`src/rtl/seq_detect_multi_pkg.sv`:
```
// seq_detect_pkg: shared defaults, lane config record and masked pattern compare
package seq_detect_pkg;
  localparam int DEF_NUM_PAT = 2;
  localparam int DEF_MAX_LEN = 8;
  localparam int DEF_CNT_W = 8;
  localparam logic [15:0] DEF_PAT0 = 16'b10001;
  localparam logic [15:0] DEF_PAT1 = 16'b10101;
  localparam int DEF_LEN = 5;
  // Fields sized for the largest legal MAX_LEN; lanes use only the low bits
  typedef struct packed {
    logic [15:0] pat;
    logic [4:0]  len;
    logic        en;
  } lane_cfg_t;
  function automatic logic masked_match(input logic [15:0] hist, input logic [15:0] pat, input logic [4:0] len);
    return ((hist ^ pat) & ((16'd1 << len) - 16'd1)) == 16'd0;
  endfunction
endpackage

```
`src/rtl/seq_detect_multi_lane.sv`:
```
// seq_match_lane: one pattern lane with config, fill tracking, compare, hit flop and saturating counter
module seq_match_lane import seq_detect_pkg::*; #(
  parameter int          MAX_LEN = DEF_MAX_LEN,
  parameter int          CNT_W   = DEF_CNT_W,
  parameter int          LEN_W   = $clog2(MAX_LEN + 1),
  parameter logic [15:0] RST_PAT = '0,
  parameter int          RST_LEN = MAX_LEN,
  parameter bit          RST_EN  = 1'b0
) (
  input  logic               clk,
  input  logic               rst,
  input  logic [MAX_LEN-1:0] hist,
  input  logic               valid,
  input  logic               overlap,
  input  logic               cfg_we,
  input  logic [MAX_LEN-1:0] cfg_pat,
  input  logic [LEN_W-1:0]   cfg_len,
  input  logic               cfg_en,
  input  logic               cnt_clr,
  output logic               hit,
  output logic [CNT_W-1:0]   cnt
);
  lane_cfg_t        r_cfg;
  logic [4:0]       r_fill;
  logic             r_hit;
  logic [CNT_W-1:0] r_cnt;
  logic [4:0]       w_fill_inc;
  logic             w_match;
  // hist already contains this cycle's bit, so the compare sees the post-shift history
  assign w_fill_inc = (r_fill < r_cfg.len) ? r_fill + 5'd1 : r_fill;
  assign w_match    = r_cfg.en && (w_fill_inc >= r_cfg.len) && masked_match(16'(hist), r_cfg.pat, r_cfg.len);
  always_ff @(posedge clk)
    if (rst) begin
      r_cfg  <= '{pat: RST_PAT, len: 5'(RST_LEN), en: RST_EN};
      r_fill <= '0;
      r_hit  <= 1'b0;
      r_cnt  <= '0;
    end else if (cfg_we) begin
      r_cfg  <= '{pat: 16'(cfg_pat), len: 5'(cfg_len), en: cfg_en};
      r_fill <= '0;
      r_hit  <= 1'b0;
      r_cnt  <= '0;
    end else begin
      r_hit  <= valid && w_match;
      r_fill <= !valid ? r_fill : (w_match && !overlap) ? 5'd0 : w_fill_inc;
      r_cnt  <= cnt_clr ? '0 : (valid && w_match && r_cnt != '1) ? r_cnt + 1'b1 : r_cnt;
    end
  assign hit = r_hit;
  assign cnt = r_cnt;
endmodule

```
`src/rtl/seq_detect_multi.sv`:
```
// seq_detect_multi: programmable multi-pattern serial detector with per-lane hits,
// priority hit ID and saturating hit counters
module seq_detect_multi import seq_detect_pkg::*; #(
  parameter int NUM_PAT = DEF_NUM_PAT,
  parameter int MAX_LEN = DEF_MAX_LEN,
  parameter int CNT_W   = DEF_CNT_W,
  parameter int ID_W    = (NUM_PAT > 1) ? $clog2(NUM_PAT) : 1,
  parameter int LEN_W   = $clog2(MAX_LEN + 1)
) (
  input  logic                     clk,
  input  logic                     rst,
  input  logic                     x,
  input  logic                     x_valid,
  input  logic                     overlap,
  input  logic                     cfg_we,
  input  logic [ID_W-1:0]          cfg_idx,
  input  logic [MAX_LEN-1:0]       cfg_pat,
  input  logic [LEN_W-1:0]         cfg_len,
  input  logic                     cfg_en,
  output logic                     cfg_err,
  input  logic                     cnt_clr,
  output logic [NUM_PAT-1:0]       hit_vec,
  output logic                     hit_any,
  output logic [ID_W-1:0]          hit_id,
  output logic [NUM_PAT*CNT_W-1:0] hit_cnt
);
  localparam int RST_LEN = (DEF_LEN > MAX_LEN) ? MAX_LEN : DEF_LEN;
  logic [MAX_LEN-1:0] r_hist;
  logic               r_cfg_err;
  logic [MAX_LEN-1:0] w_hist_nxt;
  logic               w_cfg_ok;
  assign w_hist_nxt = {r_hist[MAX_LEN-2:0], x};
  assign w_cfg_ok   = (cfg_len != '0) && (32'(cfg_len) <= MAX_LEN) && (32'(cfg_idx) < NUM_PAT);
  always_ff @(posedge clk)
    if (rst) begin
      r_hist    <= '0;
      r_cfg_err <= 1'b0;
    end else begin
      r_hist    <= x_valid ? w_hist_nxt : r_hist;
      r_cfg_err <= cfg_we && !w_cfg_ok;
    end
  assign cfg_err = r_cfg_err;
  for (genvar i = 0; i < NUM_PAT; i++) begin : g_lane
    seq_match_lane #(
      .MAX_LEN (MAX_LEN),
      .CNT_W   (CNT_W),
      .LEN_W   (LEN_W),
      .RST_PAT ((i == 0) ? DEF_PAT0 : (i == 1) ? DEF_PAT1 : 16'd0),
      .RST_LEN ((i < 2) ? RST_LEN : MAX_LEN),
      .RST_EN  (i < 2)
    ) u_lane (
      .clk     (clk),
      .rst     (rst),
      .hist    (w_hist_nxt),
      .valid   (x_valid),
      .overlap (overlap),
      .cfg_we  (cfg_we && w_cfg_ok && (32'(cfg_idx) == i)),
      .cfg_pat (cfg_pat),
      .cfg_len (cfg_len),
      .cfg_en  (cfg_en),
      .cnt_clr (cnt_clr),
      .hit     (hit_vec[i]),
      .cnt     (hit_cnt[i*CNT_W +: CNT_W])
    );
  end
  // Encoder works on the registered hit_vec, so id and any stay aligned with it
  assign hit_any = |hit_vec;
  always_comb begin
    hit_id = '0;
    for (int k = NUM_PAT - 1; k >= 0; k--) hit_id = hit_vec[k] ? ID_W'(k) : hit_id;
  end
endmodule

```
`config.mk`:
```
export PLATFORM = ihp-sg13g2
export DESIGN_NAME = seq_detect_multi
export DESIGN_NICKNAME = d
export VERILOG_FILES = /design/src/rtl/seq_detect_multi_pkg.sv /design/src/rtl/seq_detect_multi_lane.sv /design/src/rtl/seq_detect_multi.sv
export SDC_FILE = /design/constraint.sdc
export NUM_CORES = 1
export LEC_CHECK = 0
export BUFFER_PORTS_ARGS = -buffer_cell sg13g2_buf_2
export CAP_MARGIN = 20
export CORE_MARGIN = 25
export CORE_UTILIZATION = 40
export DETAILED_ROUTE_END_ITERATION = 10
export SETUP_SLACK_MARGIN = 0.02
export SYNTH_ARGS = -nofsm -noshare
export SYNTH_HDL_FRONTEND = slang
export SYNTH_HIERARCHICAL = 1
export SYNTH_SLANG_ARGS = --single-unit
```
`constraint.sdc`:
```
create_clock -name clk -period 4.71 [get_ports clk]
set_clock_uncertainty 0.2 [all_clocks]
set_input_delay 0.7065 -clock clk [delete_from_list [all_inputs] [get_ports clk]]
set_output_delay 0.7065 -clock clk [all_outputs]
set_load 0.02 [all_outputs]
```
==> flow_summary.yaml, run 1 <==
critical_path:
  reg2regPathDepth: 8
  worst_setup_path_start_kind: "input port"
  path_common_cell: "buf_1"
  critPathMaxFanout: 8
  worstSetupEndpointType: "register"
  critPathBufInv: 4
  crit_path_max_incr_delay_ps: 190
  crit_cells: 9
  critPathTopFamily: "buffers and inverters"
  arrival_ps: 1950
  worstPathRequired_ps: 4720
  path_cells: "buf_2, nor3_2, xnor2_1, and2_1, buf_1, buf_1, buf_1, mux2_1, or2_1"
  cpMaxStageDelayCell: "mux2_1"
  path_class: "in2reg"
logic_synthesis:
  synth_compound_area_share_pct: 7.775
  ys_types: 34
  syn_avg_cell_area_um2: 16.33
  ys_seq_area_share_pct: 46.49
  synthMuxAreaShare_pct: 5.832
  synth_flop_cell: "dfrbpq_1"
  syn_area_um2: 6534
  ys_seq_elements: 62
  synth_xor_area_share_pct: 5.554
  synth_comb_area_leader: "simple AND/OR/NAND/NOR gates"
  synthCells: 400
  yosys_warnings: 5
  yosys.area_share.simple_pct: 29.30
final_layout:
  antennaDiodeCount: 0
  utilization_pct: 48.20
  fin_area_um2: 7648
  seqCellArea_um2: 3037
  fillerInstances: 941
  drive_above_1_share_pct: 14.42
  nets: 541
  instances_no_fill: 520
  multi_input_area_um2: 3166
  syn2layout_area_growth_pct: 17.05
clock_network:
  cts.repair.resized: 0
  numCtsBuffers: 17
  clk_pin_slew_worst_paths_ps: 30
  cts_setup_buffers: 0
  ctsHoldBuffers: 0
  cts_num_sinks: 62
  cts-root-buf: "buf_4"
  ctsLongestPathBuffers: 2
  cts_tree: "done"
  clk_latency_ps: 330
  h-tree-depth: 4
detailed_routing:
  first_pass_iters: 4
  avgViaCountPerCell: 5.473
  num_vias: 2846
  wl_um: 11270
  antenna_left: 0
  drtIter0Drc: 111
  wl_per_cell_um: 21.66
  drc: 0
global_route:
  grt_max_degree: 17
  grt_pass1_vias: 2878
  grt.overflow.total: 0
  grt_pass1_wl_um: 17940
  antenna_found_initial: 0
  grt_usage_pct: 5.053
timing:
  hold_violations: 0
  max_freq_mhz: 515.2
  maxSlewHeadroom_pct: 86.61
  drv_slew: 0
  fin_crit_ps: 1941
  period_share_pct: 41.21
  rsz0062_at_grt: "no"
  tns_ps: 0
  tightestPinTransition_ps: 335.7
  drv_fanout: 1
  setup_viol: 0
power:
  p_sw_share_pct: 16.26
  power_frac_seq_pct: 60.4
  power.internal_mw: 1.005
  total_power_mw: 1.200
  p_leak_nw: 544.9
  clock_power_share_pct: 33.7
  p_per_area_nw_per_um2: 156.9
  comb_power_share_pct: 5.9
  switchingPower_mw: 0.1952
  vdd_ir_drop_max_v: 0.002923
floorplan:
  die_h_um: 177.8
  die_w_um: 177.8
  n_tap_cell: 0
  row_count: 33
  ioPinCount: 42
  die-area_um2: 31610
  core_um2: 15870
  initial_core_util_pct: 41.18
placement:
  io_buffers: 41
  placed_cells: 501
  gp_congestion: 0.5253
  dp.final_hpwl_um: 8954
  place_area_um2: 7245
outcome:
  status: "finished, violations left"
  violations: "max-fanout violations"
worst_hold_path:
  hold_path_depth: 2
  hold_path_class: "reg2reg"
flow_run:
  max_cap_violations: 0
## cells in the final DEF, fill, tap and decap left out, drive strengths merged, types with 12 or more instances in the layout
master,netlist,layout
inv,15,17
nor2b,15,15
nor4,12,12
xor2,12,12
nor3,28,28
nand2b,30,30
dfrbpq,62,62
xnor2,13,13
nor2,27,27
buf,18,77
a21oi,38,38
and2,13,13
nand2,34,34
or2,22,22
tiehi,3,62
mux2,21,21
## power groups by stage
stage                     clock (mW)  combinational, mW  sequential, mW
final                          0.405             0.0711           0.725
after global routing           0.436             0.0797           0.725
after CTS                      0.414             0.0704           0.725
after detailed placement           0             0.0701           0.731
after global placement             0             0.0690           0.731
after floorplan                    0             0.0535           0.729
## sequential cells by signal, summed over array words and instances, names as in the netlist
signal / count
r_hist: 7
g_lane.u_lane/cnt: 16
g_lane.u_lane/r_fill: 10
g_lane.u_lane/r_cfg: 26
g_lane.u_lane/hit: 2
cfg_err: 1
## cell usage after synthesis (3+ instances only)
library cell	instances	share of area (%)
nor3_1	23	3.2
or2_1	20	2.8
nand2_1	34	3.8
and2_1	13	1.8
nand4_1	4	0.67
a221oi_1	4	0.89
nand3_1	8	1.1
dfrbpq_1	62	46
nor2b_1	11	1.5
a21oi_1	36	5.0
buf_2	3	0.42
xnor2_1	13	2.9
tiehi	3	0.33
nor4_1	8	1.3
nor3_2	5	1.2
buf_1	11	1.2
nor2b_2	4	0.78
mux2_1	21	5.8
xor2_1	12	2.7
or3_1	4	0.78
o21ai_1	8	1.1
nor2_1	27	3.0
inv_1	15	1.2
nor4_2	4	1.3
nand2b_1	30	4.2
## final cells by class
class / count / area share (%)
Clock inverter: 2 / 0.1423
Timing Repair Buffer: 60 / 6.667
Multi-Input combinational cell: 302 / 41.40
Clock buffer: 17 / 5.125
Inverter: 15 / 1.068
Tie cell: 62 / 5.884
Sequential cell: 62 / 39.72
## path summary, 6_finish.rpt
path	from	end	slack, ps
max reg2reg	g_lane[1].u_lane/r_cfg[2]$_SDFFE_PP0P_	g_lane[1].u_lane/cnt[4]$_SDFFE_PP0P_	2920
min reg2reg	g_lane[0].u_lane/r_fill[4]$_SDFFE_PP0P_	g_lane[0].u_lane/r_fill[4]$_SDFFE_PP0P_	70
min	g_lane[0].u_lane/r_fill[4]$_SDFFE_PP0P_	g_lane[0].u_lane/r_fill[4]$_SDFFE_PP0P_	70
max	cfg_len[0]	g_lane[0].u_lane/r_cfg[10]$_SDFFE_PP1P_	2770
## tightest hold or removal path: stages, from the launching register on
cell and delay, ps:
dfrbpq_1 170, inv_1 30, nor3_1 30
## metrics by stage
stage	setup WS [ps]	hold slack, ps
after floorplan	2708	54.50
after global placement	2469	64.72
after detailed placement	2440	65.17
after CTS	2790	76.41
after global routing	2683	88.05
final	2769	72.87
## cells by family after synthesis
family,after synthesis
muxes,21
other,3
buffers and inverters,33
and+or+nand+nor,204
AOI/OAI and AO/OA,52
xor gates and xnor gates,25
DFF,62
## routing by layer
layer	GRT usage (%)	wire length (um)
Metal3	8.660	5459
Metal4	0	175
Metal2	11.89	5630
Metal5	0	0
Power figures use the tool's default switching activity.
==> run 2: changes to the inputs <==
Clock period 4.71 ns to 1.9 ns, I/O delays scaled along.
==> flow_summary.yaml, run 2 (synthesis results as in run 1) <==
floorplan:
  n_tap_cell: 0
  ioPinCount: 42
  initial_core_util_pct: 41.18
  row_count: 33
  die-area_um2: 31610
  core_um2: 15870
  die_w_um: 177.8
  die_h_um: 177.8
critical_path:
  worstPathRequired_ps: 1910
  reg2reg_to: "g_lane[0].u_lane/cnt[2]$_SDFFE_PP0P_"
  worstSetupEndpointType: "register"
  reg2regPathDepth: 7
  critPathMaxFanout: 7
  startpoint: "x"
  worst_setup_path_start_kind: "input port"
  arrival_ps: 1810
  path_class: "in2reg"
  r2r_slack_ps: 210
  r2r_start: "g_lane[0].u_lane/r_fill[1]$_SDFFE_PP0P_"
  endpoint: "g_lane[1].u_lane/cnt[4]$_SDFFE_PP0P_"
power:
  vdd_ir_drop_max_v: 0.004558
  p_per_area_nw_per_um2: 377.5
  p_leak_nw: 529.7
  total_power_mw: 2.986
outcome:
  status: "finished, violations left"
  violations: "max-fanout violations"
final_layout:
  largest_register_ffs: 26
  drive_above_1_share_pct: 14.68
  instances_no_fill: 538
  fin_area_um2: 7911
  nets: 559
  layout_common_cells: "dfrbpq_1 (62), tiehi (62), buf_2 (43)"
  antennaDiodeCount: 0
  fillerInstances: 944
  regMostFlops: "g_lane.u_lane/r_cfg"
  syn2layout_area_growth_pct: 21.08
timing:
  hold_violations: 0
  setup_viol: 0
  drv_slew: 0
  rsz0062_at_grt: "no"
  drv_fanout: 1
  period_share_pct: 94.64
  tightestPinTransition_ps: 309.2
  tns_ps: 0
  setup_ws_ps: 101.9
  fin_crit_ps: 1798
  maxSlewHeadroom_pct: 87.67
  max_freq_mhz: 556.1
detailed_routing:
  antenna_left: 0
  wl_per_cell_um: 21.88
  num_vias: 2917
  avgViaCountPerCell: 5.422
  wl_um: 11770
  drc: 0
  first_pass_iters: 4
  drtIter0Drc: 116
global_route:
  antenna_found_initial: 0
  grt.overflow.total: 0
  grt_pass1_vias: 2969
  grt_max_degree: 17
  grt_pass1_wl_um: 18740
  grt_usage_pct: 5.311
clock_network:
  cts_tree: "done"
  cts-root-buf: "buf_4"
  numCtsBuffers: 17
  clk_latency_ps: 330
  clk_pin_slew_worst_paths_ps: 30
  cts_num_sinks: 62
  ctsLongestPathBuffers: 2
  h-tree-depth: 4
placement:
  place_area_um2: 7307
  placed_cells: 507
  dp.final_hpwl_um: 9451
  io_buffers: 41
  pre_cts_ws_ps: 120.3
  gp_congestion: 0.5281
worst_hold_path:
  hold_path_class: "in2reg"
flow_run:
  max_cap_violations: 0
## run 2: cell types whose count changed in the layout (fill, tap and decap cells not counted)
cell	change
buf_8	+1
buf_2	+2
nor2_1	-1
dlygate4sd3_1	+12
buf_1	+3
nor2_2	+1
## run 2: through the flow
step	hold WS, ps	util [%]
6_report	18.87	49.86
5_1_grt	6.354	49.86
4_1_cts	5.917	49.82
3_5_place_dp	67.32	46.05
2_1_floorplan	54.50	-
3_3_place_gp	65.28	46.05
## run 2: worst min-delay path by stage
stage                                            start                                       to  depth (start not counted)
6_report                                        cfg_en   g_lane[0].u_lane/r_cfg[0]$_SDFFE_PP1P_                          3
5_1_grt                                     cfg_pat[4]  g_lane[0].u_lane/r_cfg[10]$_SDFFE_PP1P_                          3
4_1_cts                                         cfg_en   g_lane[0].u_lane/r_cfg[0]$_SDFFE_PP1P_                          3
3_5_place_dp   g_lane[1].u_lane/r_fill[4]$_SDFFE_PP0P_  g_lane[1].u_lane/r_fill[4]$_SDFFE_PP0P_                          2
3_3_place_gp   g_lane[1].u_lane/r_fill[4]$_SDFFE_PP0P_  g_lane[1].u_lane/r_fill[4]$_SDFFE_PP0P_                          2
2_1_floorplan  g_lane[0].u_lane/r_fill[4]$_SDFFE_PP0P_  g_lane[0].u_lane/r_fill[4]$_SDFFE_PP0P_                          2
## run 2: routing by layer
| metal | vias to the layer above | track usage (%) | wire length (um) |
|---|---|---|---|
| Metal5 | - | 0 | 0 |
| Metal2 | 1256 | 12.76 | 6087 |
| Metal4 | 0 | 0.02878 | 220 |
| Metal3 | 38 | 8.870 | 5467 |
| Metal1 | 1623 | - | - |
## run 2: cell type report
type | instances | area [um^2] | share of cell area [%]
Tie cell | 62 | 450.0 | 5.688
Sequential cell | 62 | 3037 | 38.39
Clock buffer | 17 | 391.9 | 4.954
Multi-Input combinational cell | 302 | 3170 | 40.07
Inverter | 15 | 81.65 | 1.032
Timing Repair Buffer | 78 | 769.3 | 9.725
Clock inverter | 2 | 10.89 | 0.1376
## run 2: worst max-delay path, stage by stage
cell	delay, ps
dlygate4sd3_1	360
buf_2	90
xor2_1	120
or3_1	170
nor4_1	120
a22oi_1	130
buf_1	180
nor4_2	180
mux2_1	180
## run 2: report_power, final
group	switching [mW]	internal, mW
sequential	0.0197	1.78
combinational	0.102	0.0946
clock	0.358	0.636
## run 2: timing repair
action,CTS,global route
setup buffers,0,0
resized for setup,0,2
hold endpoints to repair,21,0
setup endpoints to repair,0,5
hold buffers,12,0
